===== config.mk =====
export PLATFORM = ihp-sg13g2
export DESIGN_NAME = wavetable_reader_flat
export DESIGN_NICKNAME = d
export VERILOG_FILES = /design/src/rtl/wavetable_reader_if.sv /design/src/rtl/wavetable_reader.sv /design/src/flat_wrapper.sv
export SDC_FILE = /design/constraint.sdc
export NUM_CORES = 1
export LEC_CHECK = 0
export ABC_CLOCK_PERIOD_IN_PS = 2250
export BUFFER_PORTS_ARGS = -buffer_cell sg13g2_buf_2
export CORE_AREA = 20 20 212 168
export DETAILED_ROUTE_END_ITERATION = 10
export DIE_AREA = 0 0 232 188
export PLACE_DENSITY = 0.38
export SETUP_SLACK_MARGIN = 0.4
export SYNTH_ARGS = -nofsm -noshare
export SYNTH_HDL_FRONTEND = slang
export SYNTH_SLANG_ARGS = --single-unit

===== constraint.sdc =====
create_clock -name clk -period 2.25 [get_ports clk]
set_input_delay 0.45 -clock clk [delete_from_list [all_inputs] [get_ports clk]]
set_output_delay 0.45 -clock clk [all_outputs]
set_load 0.005 [all_outputs]

===== src/rtl/wavetable_reader_if.sv =====
// Wavetable RAM read port: address/enables out of the reader, registered read data back in.
interface wavetable_reader_if #(
  parameter int ADDR_W = 9,
  parameter int DATA_W = 16
);
  logic [ADDR_W-1:0] ram_addr;
  logic              ram_ce;
  logic              ram_re;
  logic              ram_we;
  logic [DATA_W-1:0] ram_rdata;

  modport master (
    output ram_addr, ram_ce, ram_re, ram_we,
    input  ram_rdata
  );

  modport slave (
    input  ram_addr, ram_ce, ram_re, ram_we,
    output ram_rdata
  );
endinterface


===== src/rtl/wavetable_reader.sv =====
// Phase-accumulator wavetable playback: one unsigned sample per accepted tick from a 1-cycle-latency RAM.
// Define WAVE_INTERP_EN to linearly interpolate between adjacent table entries (latency 5 instead of 3).
module wavetable_reader #(
  parameter int ADDR_W  = 9,
  parameter int DATA_W  = 16,
  parameter int PHASE_W = 24
) (
  input  logic                clk,
  input  logic                reset,
  input  logic                sample_tick,
  input  logic                note_on,
  input  logic [PHASE_W-1:0]  phase_inc,
  wavetable_reader_if.master  ram,
  output logic [DATA_W-1:0]   sample_out,
  output logic                sample_valid,
  output logic                busy,
  output logic                overrun
);

  localparam logic [DATA_W-1:0] MIDSCALE = {1'b1, {(DATA_W-1){1'b0}}};

  typedef enum logic [2:0] {
    S_IDLE,
    S_RD0,
    S_RD1,
    S_CAP,
    S_CALC
  } state_t;

  state_t              state_q;
  logic [PHASE_W-1:0]  phase_q;
  logic [PHASE_W-1:0]  phase_d;
  logic [ADDR_W-1:0]   ram_addr_q;
  logic                ram_rd_q;
  logic [DATA_W-1:0]   sample_q;
  logic                vld_q;
  logic                overrun_q;
  logic [ADDR_W-1:0]   index;

`ifdef WAVE_INTERP_EN
  logic [DATA_W-1:0]   s0_q;
  logic [DATA_W-1:0]   s1_q;
  logic [7:0]          frac_q;
  logic [7:0]          frac;

  // s0 + ((s1 - s0) * frac) >>> 8; the result lies between s0 and s1 so truncation is lossless.
  function automatic logic [DATA_W-1:0] lerp(input logic [DATA_W-1:0] s0,
                                             input logic [DATA_W-1:0] s1,
                                             input logic [7:0]        fr);
    logic signed [DATA_W:0]   diff;
    logic signed [DATA_W+8:0] prod;
    logic signed [DATA_W+8:0] sum;
    diff = $signed({1'b0, s1}) - $signed({1'b0, s0});
    prod = (DATA_W+9)'(diff) * (DATA_W+9)'($signed({1'b0, fr}));
    sum  = $signed({9'b0, s0}) + (prod >>> 8);
    return DATA_W'(sum);
  endfunction

  assign frac = phase_q[PHASE_W-ADDR_W-1 -: 8];
`endif

  // Lookup uses the pre-increment phase.
  assign index   = phase_q[PHASE_W-1 -: ADDR_W];
  assign phase_d = phase_q + phase_inc;

  always_ff @(posedge clk) begin
    if (reset) begin
      state_q    <= S_IDLE;
      phase_q    <= '0;
      ram_addr_q <= '0;
      ram_rd_q   <= 1'b0;
      sample_q   <= MIDSCALE;
      vld_q      <= 1'b0;
      overrun_q  <= 1'b0;
    end else begin
      vld_q <= 1'b0;
      if (sample_tick && (state_q != S_IDLE)) overrun_q <= 1'b1;
      case (state_q)
        S_IDLE: begin
          if (sample_tick) begin
            if (note_on) begin
              phase_q    <= phase_d;
              ram_addr_q <= index;
              ram_rd_q   <= 1'b1;
`ifdef WAVE_INTERP_EN
              frac_q     <= frac;
`endif
              state_q    <= S_RD0;
            end else begin
              phase_q  <= '0;
              sample_q <= MIDSCALE;
              vld_q    <= 1'b1;
            end
          end
        end
        // --- read cycle 0: RAM samples index this cycle ---
        S_RD0: begin
`ifdef WAVE_INTERP_EN
          ram_addr_q <= ram_addr_q + ADDR_W'(1);
          state_q    <= S_RD1;
`else
          ram_rd_q   <= 1'b0;
          state_q    <= S_CAP;
`endif
        end
`ifdef WAVE_INTERP_EN
        // --- read cycle 1: data for index arrives, index+1 is requested ---
        S_RD1: begin
          s0_q     <= ram.ram_rdata;
          ram_rd_q <= 1'b0;
          state_q  <= S_CAP;
        end
        S_CAP: begin
          s1_q    <= ram.ram_rdata;
          state_q <= S_CALC;
        end
        // --- blend stage ---
        S_CALC: begin
          sample_q <= lerp(s0_q, s1_q, frac_q);
          vld_q    <= 1'b1;
          state_q  <= S_IDLE;
        end
`else
        S_CAP: begin
          sample_q <= ram.ram_rdata;
          vld_q    <= 1'b1;
          state_q  <= S_IDLE;
        end
`endif
        default: state_q <= S_IDLE;
      endcase
    end
  end

  assign ram.ram_addr  = ram_addr_q;
  assign ram.ram_ce    = ram_rd_q;
  assign ram.ram_re    = ram_rd_q;
  assign ram.ram_we    = 1'b0;
  assign sample_out    = sample_q;
  assign sample_valid  = vld_q;
  assign busy          = (state_q != S_IDLE);
  assign overrun       = overrun_q;

endmodule


===== src/flat_wrapper.sv =====
// flat-port wrapper written by rule: the top's interface ports become plain ports
module wavetable_reader_flat 
#(
  parameter int ADDR_W  = 9,
  parameter int DATA_W  = 16,
  parameter int PHASE_W = 24
)
  (clk, reset, sample_tick, note_on, phase_inc, sample_out, sample_valid, busy, overrun, ram_ram_addr, ram_ram_ce, ram_ram_re, ram_ram_we, ram_ram_rdata);
  wavetable_reader_if #(.ADDR_W(ADDR_W), .DATA_W(DATA_W)) ram_i ();
  input  logic clk;
  input  logic reset;
  input  logic sample_tick;
  input  logic note_on;
  input  logic [PHASE_W-1:0] phase_inc;
  output logic [DATA_W-1:0] sample_out;
  output logic sample_valid;
  output logic busy;
  output logic overrun;
  output wire logic [$bits(ram_i.ram_addr)-1:0] ram_ram_addr;
  output wire logic [$bits(ram_i.ram_ce)-1:0] ram_ram_ce;
  output wire logic [$bits(ram_i.ram_re)-1:0] ram_ram_re;
  output wire logic [$bits(ram_i.ram_we)-1:0] ram_ram_we;
  input wire logic [$bits(ram_i.ram_rdata)-1:0] ram_ram_rdata;
  assign ram_ram_addr = ram_i.ram_addr;
  assign ram_ram_ce = ram_i.ram_ce;
  assign ram_ram_re = ram_i.ram_re;
  assign ram_ram_we = ram_i.ram_we;
  assign ram_i.ram_rdata = ram_ram_rdata;
  wavetable_reader #(.ADDR_W(ADDR_W), .DATA_W(DATA_W), .PHASE_W(PHASE_W)) u_core (.clk(clk), .reset(reset), .sample_tick(sample_tick), .note_on(note_on), .phase_inc(phase_inc), .ram(ram_i), .sample_out(sample_out), .sample_valid(sample_valid), .busy(busy), .overrun(overrun));
endmodule

==> flow_metrics.env, run 1 <==
export IMPL_netlist_instances=499
export IMPL_first_global_vias=3960
export IMPL_syn_area_um2=6840
export IMPL_h_tree_depth=3
export IMPL_chipHeight_um=188
export IMPL_maxCapViolations=0
export IMPL_fp_row_count=38
export IMPL_worst_slew_pin_slew_ns=0.348
export IMPL_cts_inserted_buffers=9
export IMPL_drv_fanout=0
export IMPL_endpoint_kind="flip-flop"
export IMPL_finalHoldViolations=0
export IMPL_power_share_switching_pct=20.7
export IMPL_p_leak_nw=1200
export IMPL_drc_errors=0
export IMPL_crit_type="primary input to flip-flop"
export IMPL_grt_max_degree=9
export IMPL_slew_headroom_pct=86.1
export IMPL_synth_cell_types=35
export IMPL_peakVddDrop_mv=2.99
export IMPL_avgSynthCellArea_um2=13.7
export IMPL_layout_drive_gt1_share_pct=18.1
export IMPL_startpoint_type="primary input"
export IMPL_place_gp_congestion=0.491
export IMPL_dpl_hpwl_um=12800
export IMPL_status="completed"
export IMPL_layout_nets=733
export IMPL_io_buffers=73
export IMPL_antenna_cells=0
export IMPL_drt_iter0_markers=132
export IMPL_wl_um=16600
export IMPL_cell_internal_pwr_w=0.00178
export IMPL_powerDensity_nw_per_um2=257
export IMPL_multiInputGateArea_um2=3730
export IMPL_synth_seq_cells=54
export IMPL_fmax_ghz=0.497
export IMPL_cts_num_sinks=54
export IMPL_min_delay_path_class="flip-flop to flip-flop"
export IMPL_grt_pass1_wl_um=25400
export IMPL_area_delta_synth_final_pct=27.6
export IMPL_nFillCells=1907
export IMPL_finalInstanceArea_um2=8730
export IMPL_power_switching_w=0.000465
export IMPL_slew_viol_final=0
export IMPL_drt_wirelength_per_cell_um=24.1
export IMPL_tap_cells=0
export IMPL_cp_max_fo=5
export IMPL_pwr_share_seq_pct=60.5
export IMPL_via_count=3847
export IMPL_viasPerCell=5.58
export IMPL_pwr_share_comb_pct=14.6
export IMPL_finish_utilization_pct=31.7
export IMPL_ys_warn_count=1
export IMPL_ioPinCount=75
export IMPL_clk_latency_ns=0.19
export IMPL_first_pass_iters=4
export IMPL_cts_clk_slew_worst_paths_ns=0.03
export IMPL_seqCellArea_um2=2650
export IMPL_rsz0062_at_grt="yes"
export IMPL_dpl_instance_area_um2=7780
export IMPL_clock_tree_buffer_depth=2
export IMPL_setup_viol=0
export IMPL_seq_area_frac_synth_pct=38.7
export IMPL_min_period_ns=2.01
export IMPL_die_x_um=232
export IMPL_cp_required_ns=2.31
export IMPL_fin_skew_ns=0.00492
export IMPL_start_util_pct=24.9
export IMPL_root_buffer="buf_8"
export IMPL_antenna_left=0
export IMPL_timing_final_crit_share_pct=89.4
export IMPL_core_area_um2=27500
export IMPL_track_usage_pct=5.05
export IMPL_cts_hold_buf=0
export IMPL_hold_slack_ns=0.283
export IMPL_arrival_ns=2.07
export IMPL_grt_overflow_total=0
export IMPL_antenna_found_initial=0
export IMPL_fin_setup_tns_ns=0
export IMPL_pwr_share_clk_pct=24.9
export IMPL_cts_tree="built"
export IMPL_die_area_um2=43600
export IMPL_synth_ff_type="dfrbpq_1"
==> routing by layer <==
| layer | wire length, µm | up-vias | track usage [%] | share of wire (%) |
|---|---|---|---|---|
| Metal1 | - | 2094 | - | - |
| Metal2 | 8580 | 1719 | 11.3 | 52 |
| Metal3 | 7890 | 34 | 9.12 | 47 |
| Metal4 | 161 | 0 | 0 | 0.97 |
| Metal5 | 0 | - | 0 | 0 |
==> cells in the mapped netlist (8+ instances only) <==
master    instances  share of area, %
nand3_1          17               2.3
a21oi_1          36               4.8
buf_1            28               3.0
xnor2_1           9               1.9
nand4_1          12               1.9
o21ai_1          44               5.8
dfrbpq_1         54                39
nor2_1           55               5.8
a21o_1           13               2.4
and2_1           17               2.3
nor3_1           18               2.4
nand2_1          46               4.9
nor2b_1           8               1.1
or2_1            14               1.9
a221oi_1         11               2.3
a22oi_1          26               4.1
inv_1            28               2.2
xor2_1            9               1.9
==> placed cells by master (no fill, tap or decap) <==
cell and n:
or4_2 2, nor2_1 51, or2_2 2, and2_1 17, a221oi_1 11, nor3_2 4, or2_1 14, dfrbpq_2 1
a21o_1 13, a21oi_2 4, nor2b_1 8, tielo 1, inv_1 30, nor3_1 15, xor2_1 9, nand4_1 12
or3_1 3, a21oi_1 32, or3_2 5, xnor2_1 9, nand3b_1 3, buf_2 80, nand2_1 46, buf_8 11
and3_1 6, and3_2 1, nand2b_1 7, nor2_2 5, buf_1 79, or4_1 2, buf_16 5, tiehi 54
dfrbpq_1 53, nand3_1 17, nor4_1 2, a22oi_1 26, o21ai_1 44, nor4_2 5
==> registers in the layout, indices dropped and copies added (netlist names) <==
| register | cells |
|---|---|
| u_core.overrun | 1 |
| u_core.phase_q | 24 |
| u_core.ram.ram_addr | 9 |
| u_core.ram.ram_ce | 1 |
| u_core.sample_out | 16 |
| u_core.sample_valid | 1 |
| u_core.state_q | 2 |
==> kinds of logic (layout without fill, tap and decap cells) <==
| kind of cell | count (synthesis) | in the layout | share of synthesized area [%] |
|---|---|---|---|
| XOR/XNOR | 18 | 18 | 3.82 |
| other | 2 | 55 | 0.212 |
| AO/OA/AOI/OAI | 130 | 130 | 19.5 |
| AND/OR/NAND/NOR | 227 | 227 | 29.6 |
| buffers and inverters | 68 | 205 | 8.18 |
| flip-flops | 54 | 54 | 38.7 |
==> cell type report <==
type / instances / area share (%)
Inverter: 28 / 1.75
Tie cell: 55 / 4.57
Timing Repair Buffer: 166 / 18.0
Clock inverter: 2 / 0.125
Clock buffer: 9 / 2.43
Sequential cell: 54 / 30.3
Multi-Input combinational cell: 375 / 42.8
==> path summary, 6_finish.rpt <==
path                                   startpoint                              end  cells past startpoint  slack (ns)
hold reg to reg       u_core.overrun$_SDFFE_PP0P_      u_core.overrun$_SDFFE_PP0P_                      2        0.28
setup reg to reg  u_core.phase_q[10]$_SDFFE_PP0P_  u_core.phase_q[11]$_SDFFE_PP0P_                     21        0.29
hold / removal        u_core.overrun$_SDFFE_PP0P_      u_core.overrun$_SDFFE_PP0P_                      2        0.28
setup / recovery                    phase_inc[10]  u_core.phase_q[11]$_SDFFE_PP0P_                     22        0.24
==> power groups by stage <==
stage	clock network (W)	registers [W]	logic, W
after floorplan	0	0.00136	0.000200
after global placement	0	0.00137	0.000275
after detailed placement	0	0.00137	0.000276
after CTS	0.000591	0.00136	0.000308
after global routing	0.000625	0.00136	0.000369
final	0.000559	0.00136	0.000329
==> worst max-delay path: stages <==
cell	delay (ns)
buf_16	0.05
nor2_2	0.03
buf_1	0.07
buf_2	0.08
buf_2	0.08
buf_1	0.06
buf_1	0.06
buf_1	0.06
buf_1	0.06
buf_1	0.07
buf_1	0.06
buf_1	0.06
buf_1	0.07
buf_2	0.08
buf_1	0.07
buf_1	0.06
buf_1	0.07
a221oi_1	0.12
xnor2_1	0.15
a21o_1	0.15
a21oi_2	0.06
nor2_1	0.05
==> per-stage QoR <==
stage          power [W]  cells  worst slack [ns]
6_report         0.00224    689             0.238
5_1_grt          0.00235    689             0.142
4_1_cts          0.00226    674             0.330
3_5_place_dp     0.00165    624            0.0538
3_3_place_gp     0.00164    624            0.0546
2_1_floorplan    0.00156    552             0.277
==> what timing repair did <==
| action | in CTS | in global routing |
|---|---|---|
| gates resized for setup | 20 | 20 |
| setup endpoints to repair | 7 | 11 |
| pin swaps | 38 | 32 |
| setup buffers | 39 | 15 |
| endpoints found under the hold margin | 0 | 0 |
No activity file was read; power rests on OpenSTA's default activity.
==> inputs of run 2 (changes only) <==
--- a/config.mk
+++ b/config.mk
@@ -8,10 +8,10 @@
 export ABC_CLOCK_PERIOD_IN_PS = 2250
 export BUFFER_PORTS_ARGS = -buffer_cell sg13g2_buf_2
 export CORE_AREA = 20 20 212 168
+export CTS_BUF_LIST = sg13g2_buf_8
 export DETAILED_ROUTE_END_ITERATION = 10
 export DIE_AREA = 0 0 232 188
-export PLACE_DENSITY = 0.38
-export SETUP_SLACK_MARGIN = 0.4
+export PLACE_DENSITY_LB_ADDON = 0.25
 export SYNTH_ARGS = -nofsm -noshare
 export SYNTH_HDL_FRONTEND = slang
 export SYNTH_SLANG_ARGS = --single-unit
==> flow_metrics.env, run 2 (same netlist as run 1, synthesis figures left out) <==
export IMPL_status="completed"
export IMPL_h_tree_depth=3
export IMPL_p_leak_nw=1240
export IMPL_drc_errors=0
export IMPL_clock_tree_buffer_depth=2
export IMPL_crit_type="primary input to flip-flop"
export IMPL_antenna_found_initial=0
export IMPL_worstPathCellList="buf_2 -> or2_1 -> a221oi_1 -> or3_2 -> and3_2 -> o21ai_1 -> a221oi_1 -> buf_8 -> buf_1 -> or3_2 -> nand4_1 -> o21ai_1 -> o21ai_1"
export IMPL_mostFrequentLayoutCells="buf_2 (74), nor2_1 (55), dfrbpq_1 (54), tiehi (54), nand2_1 (46)"
export IMPL_min_period_ns=2.11
export IMPL_tap_cells=0
export IMPL_chipHeight_um=188
export IMPL_slew_headroom_pct=87.6
export IMPL_max_stage_delay_ns=0.24
export IMPL_via_count=3674
export IMPL_drv_fanout=0
export IMPL_root_buffer="buf_8"
export IMPL_arrival_ns=2.17
export IMPL_wl_um=15800
export IMPL_rr_worst_depth=12
export IMPL_r2r_slack_ns=0.27
export IMPL_cp_common_cell="o21ai_1"
export IMPL_r2r_end="u_core.phase_q[22]$_SDFFE_PP0P_"
export IMPL_cpMaxStageDelayCell="a221oi_1"
export IMPL_cp_endpoint="u_core.phase_q[22]$_SDFFE_PP0P_"
export IMPL_largest_reg_flops=24
export IMPL_die_area_um2=43600
export IMPL_layout_drive_gt1_share_pct=15.3
export IMPL_finalHoldViolations=0
export IMPL_worst_slew_pin_slew_ns=0.312
export IMPL_antenna_left=0
export IMPL_clk_latency_ns=0.18
export IMPL_dp_cells=621
export IMPL_dpl_hpwl_um=12700
export IMPL_rsz0062_at_grt="no"
export IMPL_cts_hold_buf=0
export IMPL_io_buffers=73
export IMPL_start_util_pct=24.9
export IMPL_drt_wirelength_per_cell_um=25.0
export IMPL_setup_viol=0
export IMPL_peakVddDrop_mv=2.01
export IMPL_postCtsSetupRepairBufs=0
export IMPL_cts_tree="built"
export IMPL_fmax_ghz=0.473
export IMPL_core_area_um2=27500
export IMPL_endpoint_kind="flip-flop"
export IMPL_slew_viol_final=0
export IMPL_track_usage_pct=4.83
export IMPL_cp_required_ns=2.31
export IMPL_cp_max_fo=7
export IMPL_final_common_cell="buf_2"
export IMPL_min_delay_path_class="flip-flop to flip-flop"
export IMPL_fp_row_count=38
export IMPL_startpoint_type="primary input"
export IMPL_ioPinCount=75
export IMPL_ctsResizeCount=0
export IMPL_cts_clk_slew_worst_paths_ns=0.03
export IMPL_layout_cells_non_filler=632
export IMPL_place_gp_congestion=0.496
export IMPL_powerDensity_nw_per_um2=274
export IMPL_maxCapViolations=0
export IMPL_largest_register="u_core.phase_q"
export IMPL_cts_num_sinks=54
export IMPL_grt_max_degree=9
export IMPL_timing_final_crit_share_pct=94.0
export IMPL_fin_skew_ns=0.00374
export IMPL_drt_iter0_markers=153
export IMPL_first_pass_iters=5
export IMPL_die_x_um=232
export IMPL_hold_slack_ns=0.292
export IMPL_first_global_vias=3771
export IMPL_antenna_cells=0
export IMPL_viasPerCell=5.81
export IMPL_rr_startpoint="u_core.phase_q[1]$_SDFFE_PP0P_"
export IMPL_area_delta_synth_final_pct=16.9
export IMPL_cp_startpoint="phase_inc[1]"
export IMPL_layout_nets=676
export IMPL_grt_overflow_total=0
export IMPL_cts_inserted_buffers=9
export IMPL_grt_pass1_wl_um=24500
-- run 2: where the power goes --
group / total [W] / switching (W) / internal (W)
clock network: 0.000555 / 0.000256 / 0.000298
logic: 0.000278 / 0.000169 / 0.000109
registers: 0.00135 / 0.0000197 / 0.00133
-- run 2: cell type report --
cell class                 instances  area [µm²]
timing repair buffer             109         942
sequential                        54        2650
tie                               55         399
multi-input combinational        375        3630
fill                            1918       19500
clock buffer                       9         212
inverter                          28         152
clock inverter                     2        10.9
-- run 2: worst min path at each step --
stage	startpoint	end	slack, ns	cells past startpoint
2_1_floorplan	u_core.overrun$_SDFFE_PP0P_	u_core.overrun$_SDFFE_PP0P_	0.27	2
3_3_place_gp	u_core.overrun$_SDFFE_PP0P_	u_core.overrun$_SDFFE_PP0P_	0.27	2
3_5_place_dp	u_core.overrun$_SDFFE_PP0P_	u_core.overrun$_SDFFE_PP0P_	0.29	2
4_1_cts	u_core.overrun$_SDFFE_PP0P_	u_core.overrun$_SDFFE_PP0P_	0.30	2
5_1_grt	u_core.overrun$_SDFFE_PP0P_	u_core.overrun$_SDFFE_PP0P_	0.31	2
6_report	u_core.overrun$_SDFFE_PP0P_	u_core.overrun$_SDFFE_PP0P_	0.29	2
-- run 2: metal layers --
metal,GRT usage (%),wire [µm],vias up
Metal5,0,0,-
Metal4,0,186,0
Metal3,8.18,7380,47
Metal2,11.5,8220,1645
Metal1,-,-,1982
-- run 2: stage by stage --
stage / power (W) / setup WS, ns / instance area (µm²) / utilization (%) / setup TNS (ns)
after floorplan: 0.00156 / 0.240 / 7220 / - / 0
after global placement: 0.00164 / -0.0854 / 7760 / 28.2 / -0.0854
after detailed placement: 0.00164 / -0.0724 / 7760 / 28.2 / -0.113
after CTS: 0.00222 / 0.126 / 7980 / 29.0 / 0
after global routing: 0.00229 / 0.0224 / 7990 / 29.0 / 0
final: 0.00219 / 0.135 / 7990 / 29.0 / 0
-- run 2: critical path, delay by kind of cell --
kind                   cells  cell delay [ns]
buffers and inverters      3             0.31
and+or+nand+nor            5             0.66
AOI/OAI and AO/OA          5             0.75
